$ cat config.mk
export PLATFORM = ihp-sg13g2
export DESIGN_NAME = io_cmd_sched
export DESIGN_NICKNAME = d
export VERILOG_FILES = /design/src/rtl/io_cmd_sched.sv
export SDC_FILE = /design/constraint.sdc
export NUM_CORES = 1
export LEC_CHECK = 0
export BUFFER_PORTS_ARGS = -buffer_cell sg13g2_buf_2
export CORE_UTILIZATION = 52
export CTS_CLUSTER_DIAMETER = 120
export CTS_CLUSTER_SIZE = 7
export DETAILED_ROUTE_END_ITERATION = 8
export PLACE_DENSITY = 0.77
export SLEW_MARGIN = 20
export SYNTH_ARGS = -nofsm -noshare
export SYNTH_HDL_FRONTEND = slang
export SYNTH_SLANG_ARGS = --single-unit
$ cat constraint.sdc
create_clock -name CLOCK -period 1.68 [get_ports CLOCK]
set_input_delay 0.42 -clock CLOCK [delete_from_list [all_inputs] [get_ports CLOCK]]
set_output_delay 0.42 -clock CLOCK [all_outputs]
set_load 0.1 [all_outputs]
$ cat src/rtl/io_cmd_sched.sv
// G-15 I/O command scheduler: grants auto > cpu > panel and launches the code at T0.
// Latency: gnt is combinational in IDLE; io_start follows the first T0 seen in ARM by one cycle.
// Backpressure: requests are levels and are only sampled in IDLE while READY=1.
module io_cmd_sched #(
  parameter int          ACK_WAIT  = 64,
  parameter int          TIMEOUT_W = 20,
  parameter logic [3:0]  AUTO_CODE = 4'b1111
) (
  input  logic       CLOCK,
  input  logic       rst,
  input  logic       T0,
  input  logic       READY,
  input  logic       req_auto,
  input  logic       req_cpu,
  input  logic [3:0] cpu_code,
  input  logic       req_panel,
  input  logic [3:0] panel_code,
  output logic [2:0] gnt,
  output logic [3:0] io_code,
  output logic       io_start,
  output logic       io_clear,
  output logic       busy,
  output logic       done,
  output logic       timeout
);

  localparam int ACK_CW = $clog2(ACK_WAIT + 1);
  localparam int CW     = (TIMEOUT_W > ACK_CW) ? TIMEOUT_W : ACK_CW;
  localparam logic [CW-1:0] ACK_LIM = CW'(ACK_WAIT);
  localparam logic [CW-1:0] ACT_LIM = CW'((64'd1 << TIMEOUT_W) - 64'd1);

  typedef enum logic [2:0] {
    S_IDLE, S_ARM, S_ISSUE, S_ACK, S_ACTIVE, S_DONE
  } state_t;

  state_t        state, state_n;
  logic [CW-1:0] cnt;
  logic          cnt_clr;
  logic          code_ld;
  logic [3:0]    code_n;
  logic          fail;
  logic          abort_cpu, abort_pnl;

  assign abort_cpu = req_cpu   && (cpu_code   == 4'b0000);
  assign abort_pnl = req_panel && (panel_code == 4'b0000);
  assign busy      = (state != S_IDLE);

  // Outputs are gated by rst so a held request cannot leak a grant while reset is asserted.
  always_comb begin
    state_n  = state;
    gnt      = 3'b000;
    io_start = 1'b0;
    io_clear = 1'b0;
    done     = 1'b0;
    code_ld  = 1'b0;
    code_n   = io_code;
    fail     = 1'b0;
    cnt_clr  = 1'b0;
    if (!rst) begin
      case (state)
        S_IDLE: begin
          if (READY) begin
            if (req_auto) begin
              gnt = 3'b001; code_n = AUTO_CODE; code_ld = 1'b1; state_n = S_ARM;
            end else if (req_cpu) begin
              gnt = 3'b010; code_n = cpu_code; code_ld = 1'b1; state_n = S_ARM;
            end else if (req_panel) begin
              gnt = 3'b100; code_n = panel_code; code_ld = 1'b1; state_n = S_ARM;
            end
          end
        end
        S_ARM: begin
          if (T0) state_n = S_ISSUE;
        end
        S_ISSUE: begin
          io_start = 1'b1;
          cnt_clr  = 1'b1;
          state_n  = (io_code == 4'b0000) ? S_DONE : S_ACK;
        end
        S_ACK, S_ACTIVE: begin
          if (abort_cpu || abort_pnl) begin
            // A set-ready request aborts the running command and completes itself.
            gnt      = abort_cpu ? 3'b010 : 3'b100;
            code_n   = 4'b0000;
            code_ld  = 1'b1;
            io_clear = 1'b1;
            done     = 1'b1;
            state_n  = S_IDLE;
          end else if (state == S_ACK) begin
            if (!READY) begin
              cnt_clr = 1'b1;
              state_n = S_ACTIVE;
            end else if (cnt >= ACK_LIM) begin
              io_clear = 1'b1; fail = 1'b1; state_n = S_IDLE;
            end
          end else begin
            if (READY) begin
              state_n = S_DONE;
            end else if (cnt >= ACT_LIM) begin
              io_clear = 1'b1; fail = 1'b1; state_n = S_IDLE;
            end
          end
        end
        S_DONE: begin
          done    = 1'b1;
          state_n = S_IDLE;
        end
        default: state_n = S_IDLE;
      endcase
    end
  end

  always_ff @(posedge CLOCK or posedge rst) begin
    if (rst) begin
      state   <= S_IDLE;
      cnt     <= '0;
      io_code <= 4'b0000;
      timeout <= 1'b0;
    end else begin
      state <= state_n;
      if (code_ld) io_code <= code_n;
      if (fail)          timeout <= 1'b1;
      else if (|gnt)     timeout <= 1'b0;
      // Watchdog saturates rather than wrapping so a stuck compare can never be skipped.
      if (cnt_clr)
        cnt <= '0;
      else if ((state == S_ACK || state == S_ACTIVE) && (cnt != {CW{1'b1}}))
        cnt <= cnt + CW'(1);
    end
  end

endmodule

== Word-level counts from Yosys, hierarchy flattened ==
Index checks and enable logic that the tools add are counted.

* Add/subtract/negate cells: 1
* Magnitude comparators: 2
* Equality and inequality tests: 12
* Muxes and demuxes: 58
* Bitwise operators: 1
* Reduce and logical (&&, ||, !) cells: 17

{| class="wikitable"
|+ Operators with widths
! operator !! number
|-
| two-way mux 3 bit || 19
|-
| two-way mux 20 bit || 2
|-
| two-way mux 1 bit || 26
|-
| adder 20 x 1 -> 20 bit, second input constant || 1
|-
| >= comparator 20 bit, second input constant || 1
|-
| >= comparator 20 x 7 -> 1 bit, second input constant || 1
|-
| two-way mux 4 bit || 5
|-
| != test 20 bit, second input constant || 1
|-
| logical NOT 4 bit || 3
|-
| case mux 3 bit (4 select lines) || 1
|-
| AND reduction 6 bit || 2
|-
| != test 5 bit, second input constant || 2
|-
| case mux 4 bit (2 select lines) || 1
|-
| == test 3 x 2 -> 1 bit, second input constant || 2
|-
| == test 3 bit, second input constant || 2
|-
| != test 2 bit, second input constant || 3
|-
| case mux 1 bit (2 select lines) || 3
|-
| case mux 3 bit (2 select lines) || 1
|-
| nonzero test 2 bit || 3
|-
| != test 4 bit, second input constant || 1
|-
| == test 3 x 1 -> 1 bit, second input constant || 1
|-
| logical AND 1 bit || 3
|-
| logical NOT 3 bit || 1
|-
| nonzero test 3 bit || 1
|-
| other kinds (4) || 5
|}

* Bits in registers: 28
* Input port bits: 15
* Output and inout bits: 12
* Logic and storage cells: 95

== Logic depth before layout (Yosys ltp) ==
Gate-level depths: netlist (run 1).

* Depth in word-level cells: 9
* Gate-level depth with buffers: 7
* Depth with buffers taken out: 5

== Worst setup path before layout (run 1) ==
No wires, ideal clock.

* Path kind: input port to output port
* Start point: in rst
* End point: out io_start
* Data arrival time: 1.782 ns
* Data required time: 1.260 ns
* Slack: -0.522 ns
* Cell stages on the path: 2
* Path buffers: 1
* Path through: buf_1 -> nor4_1

* Word-level cells in the longest chain between the ends: 1

{| class="wikitable"
|+ RTL lines
! what !! RTL line !! text
|-
| start, declared || 10 || <nowiki>input logic rst,</nowiki>
|-
| two-way mux 1 bit || 59 || <nowiki>if (!rst) begin</nowiki>
|-
| end, declared || 20 || <nowiki>output logic io_start,</nowiki>
|}

No other way between the ends.

== Final worst setup path (run 1) ==
* Start point: reg cnt[13]
* End point: out io_clear

* Word-level cells in the longest chain between the ends: 7
* Elaborated cells between the ends (all ways): 10
* Those cells by class: 2 x order compare; 8 x mux

{| class="wikitable"
|+ RTL lines
! what !! RTL line !! text
|-
| start, declared || 37 || <nowiki>logic [CW-1:0] cnt;</nowiki>
|-
| start signal, assigned || 128 || <nowiki>cnt <= cnt + CW'(1);</nowiki>
|-
| >= comparator 20 bit / >= comparator 20 x 7 -> 1 bit (equally long branches) || 99, 93 ||
|-
| two-way mux 1 bit, on equally long branches || 99, 93 ||
|-
| two-way mux 1 bit, on equally long branches || 97, 90 ||
|-
| two-way mux 1 bit * || 89 || <nowiki>end else if (state == S_ACK) begin</nowiki>
|-
| two-way mux 1 bit * || 81 || <nowiki>if (abort_cpu || abort_pnl) begin</nowiki>
|-
| two-way mux 1 bit * || 60 || <nowiki>case (state)</nowiki>
|-
| two-way mux 1 bit * || 59 ||
|-
| end, declared || 21 || <nowiki>output logic io_clear,</nowiki>
|}

Every way passes the cells marked *; elsewhere a longest branch is shown, timed or not.

==> results of run 1 <==
## sequential cells by signal (all words and copies together), names as in the netlist
name and cells:
cnt 20, io_code 4, state 3, timeout 1
## worst max-delay path, cell delays in order (launching register included)
cell	delay (ns)
dfrbpq_2	0.21
and4_1	0.16
nand4_1	0.16
or4_1	0.22
nand3_1	0.06
and2_2	0.13
buf_16	0.09
## where the power goes
group | internal, mW | switching, mW | total [mW]
logic | 0.277 | 0.576 | 0.853
registers | 1.09 | 0.0849 | 1.17
clock network | 0.110 | 0.132 | 0.242
## cells in the final DEF, fill, tap and decap left out, types with 6 or more instances in the layout
| cell type | n |
|---|---|
| buf_1 | 38 |
| buf_2 | 22 |
| a21oi_1 | 21 |
| o21ai_1 | 20 |
| dfrbpq_1 | 19 |
| nor2_1 | 17 |
| nor3_1 | 11 |
| and2_1 | 9 |
| nand3_1 | 9 |
| inv_1 | 9 |
| dfrbpq_2 | 9 |
| nor4_2 | 7 |
| nand4_1 | 7 |
| nand2b_1 | 7 |
| mux2_1 | 7 |
| nor4_1 | 7 |
| and4_1 | 6 |
## through the flow
step,total power [mW],utilization (%)
finish,2.265,67.01
global route,2.363,67.01
CTS,2.258,65.78
detailed placement,2.017,63.59
global placement,2.004,63.59
floorplan,1.802,-
## per-layer routing
metal | global-route usage [%] | vias to the layer above | wire length [µm]
Metal1 | - | 954 | -
Metal2 | 16.63 | 795 | 3545
Metal3 | 9.955 | 26 | 2570
Metal4 | 0 | 3 | 100
Metal5 | 0 | - | 20
## how the worst max path moves through the flow
stage                           start        to  slack, ns  cells past startpoint
after floorplan           cpu_code[2]      done     0.0009                      5
after global placement    cpu_code[2]    gnt[2]       0.07                      7
after detailed placement        READY    gnt[2]       0.04                      6
after CTS                    state[1]    gnt[2]      0.007                      5
after global routing           cnt[9]  io_clear      -0.07                      6
final                         cnt[13]  io_clear       0.02                      6
## repair_timing
item                                    CTS  global route
setup buffers                             5             4
endpoints found under the setup margin    1             3
gates resized for setup                   8             9
pin swaps                                 3             5
## area by class of cell
cell class | count | area share (%)
Timing Repair Buffer | 64 | 16.18
Sequential cell | 28 | 34.18
Multi-Input combinational cell | 172 | 46.29
Clock buffer | 5 | 1.787
Inverter | 11 | 1.564
## cell families (layout without fill, tap and decap cells)
group / Yosys count / in the layout / share of synthesized area [%]
AO/OA/AOI/OAI: 52 / 52 / 15.14
buffers and inverters: 26 / 80 / 6.088
multiplexers: 8 / 8 / 4.364
XOR/XNOR: 1 / 1 / 0.4310
AND/OR/NAND/NOR: 111 / 111 / 33.24
flip-flops: 28 / 28 / 40.73
==> results.cfg, run 1 <==
[run_status]
status = completed

[global_routing]
antenna_found_initial = 0
grt_usage_pct = 6.433
grt_max_degree = 9
grt_pass1_wl_um = 10200
grt_overflow_total = 0
grt_pass1_vias = 1757

[drt]
post_drt_wl_per_cell_um = 22.27
wl_um = 6236
drtAntennaViolNets = 0
vias = 1778
drt_iter0_drc = 123
vias_per_cell = 6.350
drc = 0
dr.pass1.iters = 4

[clocking]
clockRootBuffer = buf_4
cts_tree = done
clock-sinks = 28
clkTransAtPathRegs_ns = 0.05
clk_latency_ns = 0.20
holdBufCountCts = 0
cts-buffers-inserted = 5
htree_levels = 2
clk_path_buf_depth = 2

[critical_path]
reg2reg_to = cnt[13]
crit_required_ns = 1.26
startpoint_type = register
cp-end-kind = primary output
criticalPathCategory = register to primary output
rr_startpoint = cnt[9]
cp.arrival_ns = 1.24
rr_worst_depth = 8
ff2ff_setup_slack_ns = 0.15
path_max_fanout = 5

[logic_synthesis]
syn_area_um2 = 3368
yosysTopAreaCell = dfrbpq_1
syn_inst = 226
synth.distinct_cells = 32
ys_seq_elements = 28
synth_common_cells = 28 x dfrbpq_1, 22 x a21oi_1, 20 x o21ai_1
ys_warn_count = 1
seq_area_frac_synth_pct = 40.73
syn_area_per_cell_um2 = 14.90
synth_most_common_cell = dfrbpq_1
synth_ff_type = dfrbpq_1
synth.top_cell.area_share_pct = 40.73
synth_nets = 241
synth_area_leaders = dfrbpq_1 41%, a21oi_1 5.9%, o21ai_1 5.4%

[pwr]
vdd_ir_drop_max_v = 0.004862
power_density_nw_per_um2 = 557.8
total_leakage_power_nw = 151.1

[sta]
drv_fanout = 0
max_slew_margin_pct = 84.44
worst_slew_pin_slew_ns = 0.3902
skew_ns = 0.001709
fmax_mhz = 601.4
post-route-min-period_ns = 1.663
fin_setup_tns_ns = 0
setup_ws_ns = 0.01711
rsz0062_at_grt = true
whs_ns = 0.2960
hold_viol_final = 0
report.final.slew_viol_count = 0
finalSetupViolations = 0
final.period_utilization_pct = 98.98

[min_path]
hp-start = cnt[2]
hold-path-endpoint = cnt[2]
holdCritPathClass = register to register
holdPathStages = 2

[finish]
seqCellArea_um2 = 1388
design_area_um2 = 4061
finalNetCount = 297
diodes = 0
multiInputGateArea_um2 = 1880
layout-drive-gt1-share_pct = 22.50
fin_cells = 280
fillers = 292
area_growth_pct = 20.58

[floorplan]
start_util_pct = 55.57
rows = 20
die_x_um = 115.5
die_h_um = 115.5
die_area_um2 = 13330
pin_count = 27
tap_cells = 0
core_area_um2 = 6060

[placed_design]
io_buffer_count = 26
dpl_cell_area_um2 = 3854
dp_slack_ns = 0.04199
dp_hpwl_um = 4915
dp.cells = 266
place.gp.congestion = 0.4572

[flow_run]
drv_cap = 0
No activity file was read; power rests on OpenSTA's default activity.
==> run 2: changes to the inputs <==
Settings changed: CELL_PAD_IN_SITES_DETAIL_PLACEMENT set to 2, CELL_PAD_IN_SITES_GLOBAL_PLACEMENT set to 2, CORE_UTILIZATION 52 to 34, PLACE_DENSITY 0.77 to not set, PLACE_DENSITY_LB_ADDON set to 0.1.
==> results.cfg, run 2 (same netlist as run 1, synthesis figures left out) <==
[drt]
drtAntennaViolNets = 0
metal3_wirelength_um = 3262
post_drt_wl_per_cell_um = 27.15
wl_metal4_um = 102
vias = 1840
drt_iter0_drc = 88
vias_per_cell = 6.259
wl_um = 7983
drc = 0
dr.pass1.iters = 4
wl_metal2_um = 4619

[finish]
regMostFlops = cnt
design_area_um2 = 4166
utilization_pct = 44.58
layout-drive-gt1-share_pct = 22.45
final_cell_mix = 48 x buf_1, 26 x buf_2, 21 x a21oi_1
diodes = 0
layout_commonest_cell = buf_1
largest_register_ffs = 20
finalNetCount = 311
reg_top3 = cnt x20, io_code x4, state x3
area_growth_pct = 23.71
fin_cells = 294

[critical_path]
crit_required_ns = 1.26
path_max_fanout = 2
criticalPathCategory = register to primary output
ff2ff_setup_slack_ns = 0.13
rr_worst_depth = 8
rr_startpoint = cnt[9]
cp.arrival_ns = 1.26
startpoint_type = register
cp-end-kind = primary output
crit_start = cnt[9]
reg2reg_to = cnt[16]

[global_routing]
grt_pass1_vias = 2056
antenna_found_initial = 0
grt_max_degree = 9
grt_pass1_wl_um = 13150
grt_overflow_total = 0
grt_usage_pct = 6.339

[floorplan]
rows = 25
tap_cells = 0
die_area_um2 = 18100
start_util_pct = 36.04
core_area_um2 = 9344
die_x_um = 134.5
die_h_um = 134.5
pin_count = 27

[clocking]
cts_tree = done
htree_levels = 2
clock-sinks = 28
cts-buffers-inserted = 5
clockRootBuffer = buf_4
clk_latency_ns = 0.20
clk_path_buf_depth = 2
clkTransAtPathRegs_ns = 0.05

[sta]
skew_ns = 0.006228
max_slew_margin_pct = 85.63
hold_viol_final = 0
fin_setup_tns_ns = -0.004308
drv_fanout = 0
report.final.slew_viol_count = 0
final.period_utilization_pct = 100.3
worst_slew_pin_slew_ns = 0.3603
post-route-min-period_ns = 1.684
fmax_mhz = 593.7
setup_ws_ns = -0.004308
finalSetupViolations = 1
rsz0062_at_grt = true

[placed_design]
io_buffer_count = 26
place.gp.congestion = 0.4580
dp.cells = 273
dp_hpwl_um = 6155
dpl_cell_area_um2 = 3908

[run_status]
status = finished, violations left
violations = negative setup slack

[min_path]
hp-start = cnt[1]
holdCritPathClass = register to register
holdPathStages = 2
hold-path-endpoint = cnt[1]

[pwr]
total_power_mw = 2.324
power_density_nw_per_um2 = 557.8
total_leakage_power_nw = 334.8
vdd_ir_drop_max_v = 0.005657

[flow_run]
drv_cap = 0
run 2: changes by cell type in the layout (fill, tap and decap cells not counted), moves of 2 or more:
cell | before | now
buf_1 | 38 | 48
buf_2 | 22 | 26
nand2b_1 | 7 | 9
nand2b_2 | 2 | 0
run 2: worst max-delay path, stage by stage (launching register included):
cell      delay (ns)
dfrbpq_2        0.20
and4_1          0.17
nand4_1         0.16
or4_1           0.25
nand3_1         0.05
and2_2          0.13
buf_16          0.09
run 2: final cells by class:
cell class                 instances  area, µm²
multi-input combinational        172       1878
sequential                        28       1386
timing repair buffer              78      765.7
clock buffer                       5      72.58
fill                             648       5178
inverter                          11      63.50
run 2: worst max path at each step:
stage,to,depth (start not counted),slack [ns]
after detailed placement,gnt[2],7,0.04
after CTS,io_clear,6,-0.004
after floorplan,done,5,0.0009
after global placement,gnt[2],7,0.06
final,io_clear,6,-0.004
after global routing,io_clear,6,-0.09
run 2: stage by stage:
step                worst slack [ns]  hold slack [ns]
detailed placement           0.03726           0.2888
finish                     -0.004308           0.3063
global placement             0.06356           0.2806
CTS                        -0.003577           0.3126
global route                -0.09061           0.3224
floorplan                  0.0009251           0.2647
run 2: repair_timing:
| action | 4_1_cts | 5_1_grt |
|---|---|---|
| pin swaps | 5 | 5 |
| endpoints found under the hold margin | 0 | 0 |
| gates resized for setup | 11 | 6 |
| setup buffers | 16 | 0 |
| hold buffers | 0 | 0 |
| setup endpoints to repair | 2 | 3 |
run 2: report_power, final:
part	internal, mW	switching (mW)
clock network	0.110	0.142
logic	0.298	0.603
registers	1.08	0.0865
total	1.49	0.831
run 2: layer usage:
metal	part of all wire, %	GRT usage, %	up-vias
Metal5	0	0	-
Metal2	58	16.41	842
Metal1	-	-	982
Metal3	41	9.645	16
Metal4	1.3	0.1038	0
==> run 3: changes to the inputs <==
Settings changed: CORE_UTILIZATION 34 to 29.
==> results.cfg, run 3 (same netlist as run 1, synthesis figures left out) <==
[min_path]
hp-start = cnt[2]
holdPathStages = 2
holdCritPathClass = register to register
hold-path-endpoint = cnt[2]

[finish]
area_growth_pct = 25.70
diodes = 0
final_cell_mix = 58 x buf_1, 23 x buf_2, 21 x a21oi_1
layout_commonest_cell = buf_1
layout-drive-gt1-share_pct = 22.19
finalNetCount = 319
largest_register_ffs = 20
fillers = 817
reg_top3 = cnt x20, io_code x4, state x3
regMostFlops = cnt
multiInputGateArea_um2 = 1871
seqCellArea_um2 = 1392

[placed_design]
io_buffer_count = 26
place.gp.congestion = 0.4537
dp_hpwl_um = 6370

[critical_path]
crit_required_ns = 1.26
critical_path.max_stage_delay_ns = 0.26
reg2reg_to = cnt[11]
criticalPathCategory = register to primary output
ff2ff_setup_slack_ns = 0.18
cpMaxStageDelayCell = or4_1
startpoint_type = register
cp-end-kind = primary output
path_buf_inv = 1
cp_cell_sequence = and4_1, nand4_1, or4_1, nand3_1, and2_2, buf_16
path_max_fanout = 4
rr_startpoint = cnt[12]
crit_family = simple AND/OR/NAND/NOR gates
rr_worst_depth = 8
cp.arrival_ns = 1.25

[clocking]
clk_latency_ns = 0.20
htree_levels = 2
cts-buffers-inserted = 5
clock-sinks = 28
clk_path_buf_depth = 2
holdBufCountCts = 0
clockRootBuffer = buf_4
clkTransAtPathRegs_ns = 0.06
cts_tree = done

[drt]
drt_iter0_drc = 68
vias = 1853
metal3_wirelength_um = 3537
wl_um = 8109
dr.pass1.iters = 4
wl_metal2_um = 4572
drtAntennaViolNets = 0
vias_per_cell = 6.136
wl_metal4_um = 0
drc = 0
post_drt_wl_per_cell_um = 26.85
top_layer_used = Metal3

[global_routing]
grt_pass1_wl_um = 12600
grt_usage_pct = 5.440
antenna_found_initial = 0
grt_max_degree = 9
grt_overflow_total = 0
grt_pass1_vias = 1995

[sta]
fin_setup_tns_ns = 0
max_slew_margin_pct = 85.63
hold_viol_final = 0
whs_ns = 0.2952
fmax_mhz = 598.7
skew_ns = 0.008784
worst_slew_pin_slew_ns = 0.3603
rsz0062_at_grt = true
post-route-min-period_ns = 1.670
drv_fanout = 0
report.final.slew_viol_count = 0
final.period_utilization_pct = 99.41
finalSetupViolations = 0

[floorplan]
rows = 28
start_util_pct = 29.72
tap_cells = 0
core_area_um2 = 11330
die_x_um = 142.8
pin_count = 27
die_area_um2 = 20380
die_h_um = 142.8

[pwr]
power_density_nw_per_um2 = 550.5
clock_power_share_pct = 11.0
p_sw_uw = 836.4
p_int_mw = 1.494
p_sw_share_pct = 35.89
seqPwrFrac_pct = 50.5
pwr-share-comb_pct = 38.5
vdd_ir_drop_max_v = 0.004169
total_leakage_power_nw = 450.9

[run_status]
status = completed

[flow_run]
drv_cap = 0
run 3: worst register-to-register path, delay by kind of cell, from the launching register on:
family / cells / stage delay (ns)
AO/OA/AOI/OAI: 2 / 0.41
buffers and inverters: 3 / 0.38
AND/OR/NAND/NOR: 3 / 0.37
flip-flops: 1 / 0.21
run 3: per-layer routing:
| metal | global-route usage [%] | vias to the layer above |
|---|---|---|
| Metal1 | - | 996 |
| Metal2 | 13.25 | 857 |
| Metal3 | 8.967 | 0 |
| Metal4 | 0 | 0 |
| Metal5 | 0 | - |
run 3: what timing repair did:
item	4_1_cts	5_1_grt
endpoints found under the setup margin	2	4
resized for setup	10	11
setup buffers	5	17
pin swaps	4	10
gates cloned	0	0
run 3: worst max-delay path by stage:
stage / startpoint / endpoint / slack (ns) / cells past startpoint
finish: cnt[8] / io_clear / 0.01 / 6
global route: cnt[12] / io_clear / -0.05 / 6
CTS: cnt[15] / io_clear / -0.02 / 6
detailed placement: cpu_code[1] / done / 0.03 / 6
global placement: cpu_code[2] / gnt[2] / 0.05 / 7
floorplan: cpu_code[2] / done / 0.0009 / 5
run 3: power by group through the flow:
stage / sequential, mW / clock (mW) / combinational, mW
2_1_floorplan: 1.32 / 0 / 0.485
3_3_place_gp: 1.18 / 0 / 0.870
3_5_place_dp: 1.19 / 0 / 0.882
4_1_cts: 1.17 / 0.270 / 0.888
5_1_grt: 1.19 / 0.295 / 0.972
6_report: 1.18 / 0.256 / 0.898
run 3: per-stage QoR:
| step | setup WS [ns] | instance area [µm²] | utilization, % | power (mW) | cells |
|---|---|---|---|---|---|
| final | 0.009852 | 4233 | 37.36 | 2.330 | 302 |
| after global routing | -0.05419 | 4233 | 37.36 | 2.461 | 302 |
| after floorplan | 0.0009251 | 3409 | - | 1.802 | 226 |
| after CTS | -0.01865 | 4048 | 35.73 | 2.331 | 285 |
| after global placement | 0.05036 | 3921 | 34.61 | 2.053 | 275 |
| after detailed placement | 0.02966 | 3921 | 34.61 | 2.068 | 275 |
run 3: area by class of cell:
cell class	instances	area share (%)
Multi-Input combinational cell	172	44.19
Sequential cell	28	32.88
Timing Repair Buffer	86	19.72
Clock buffer	5	1.715
Inverter	11	1.500
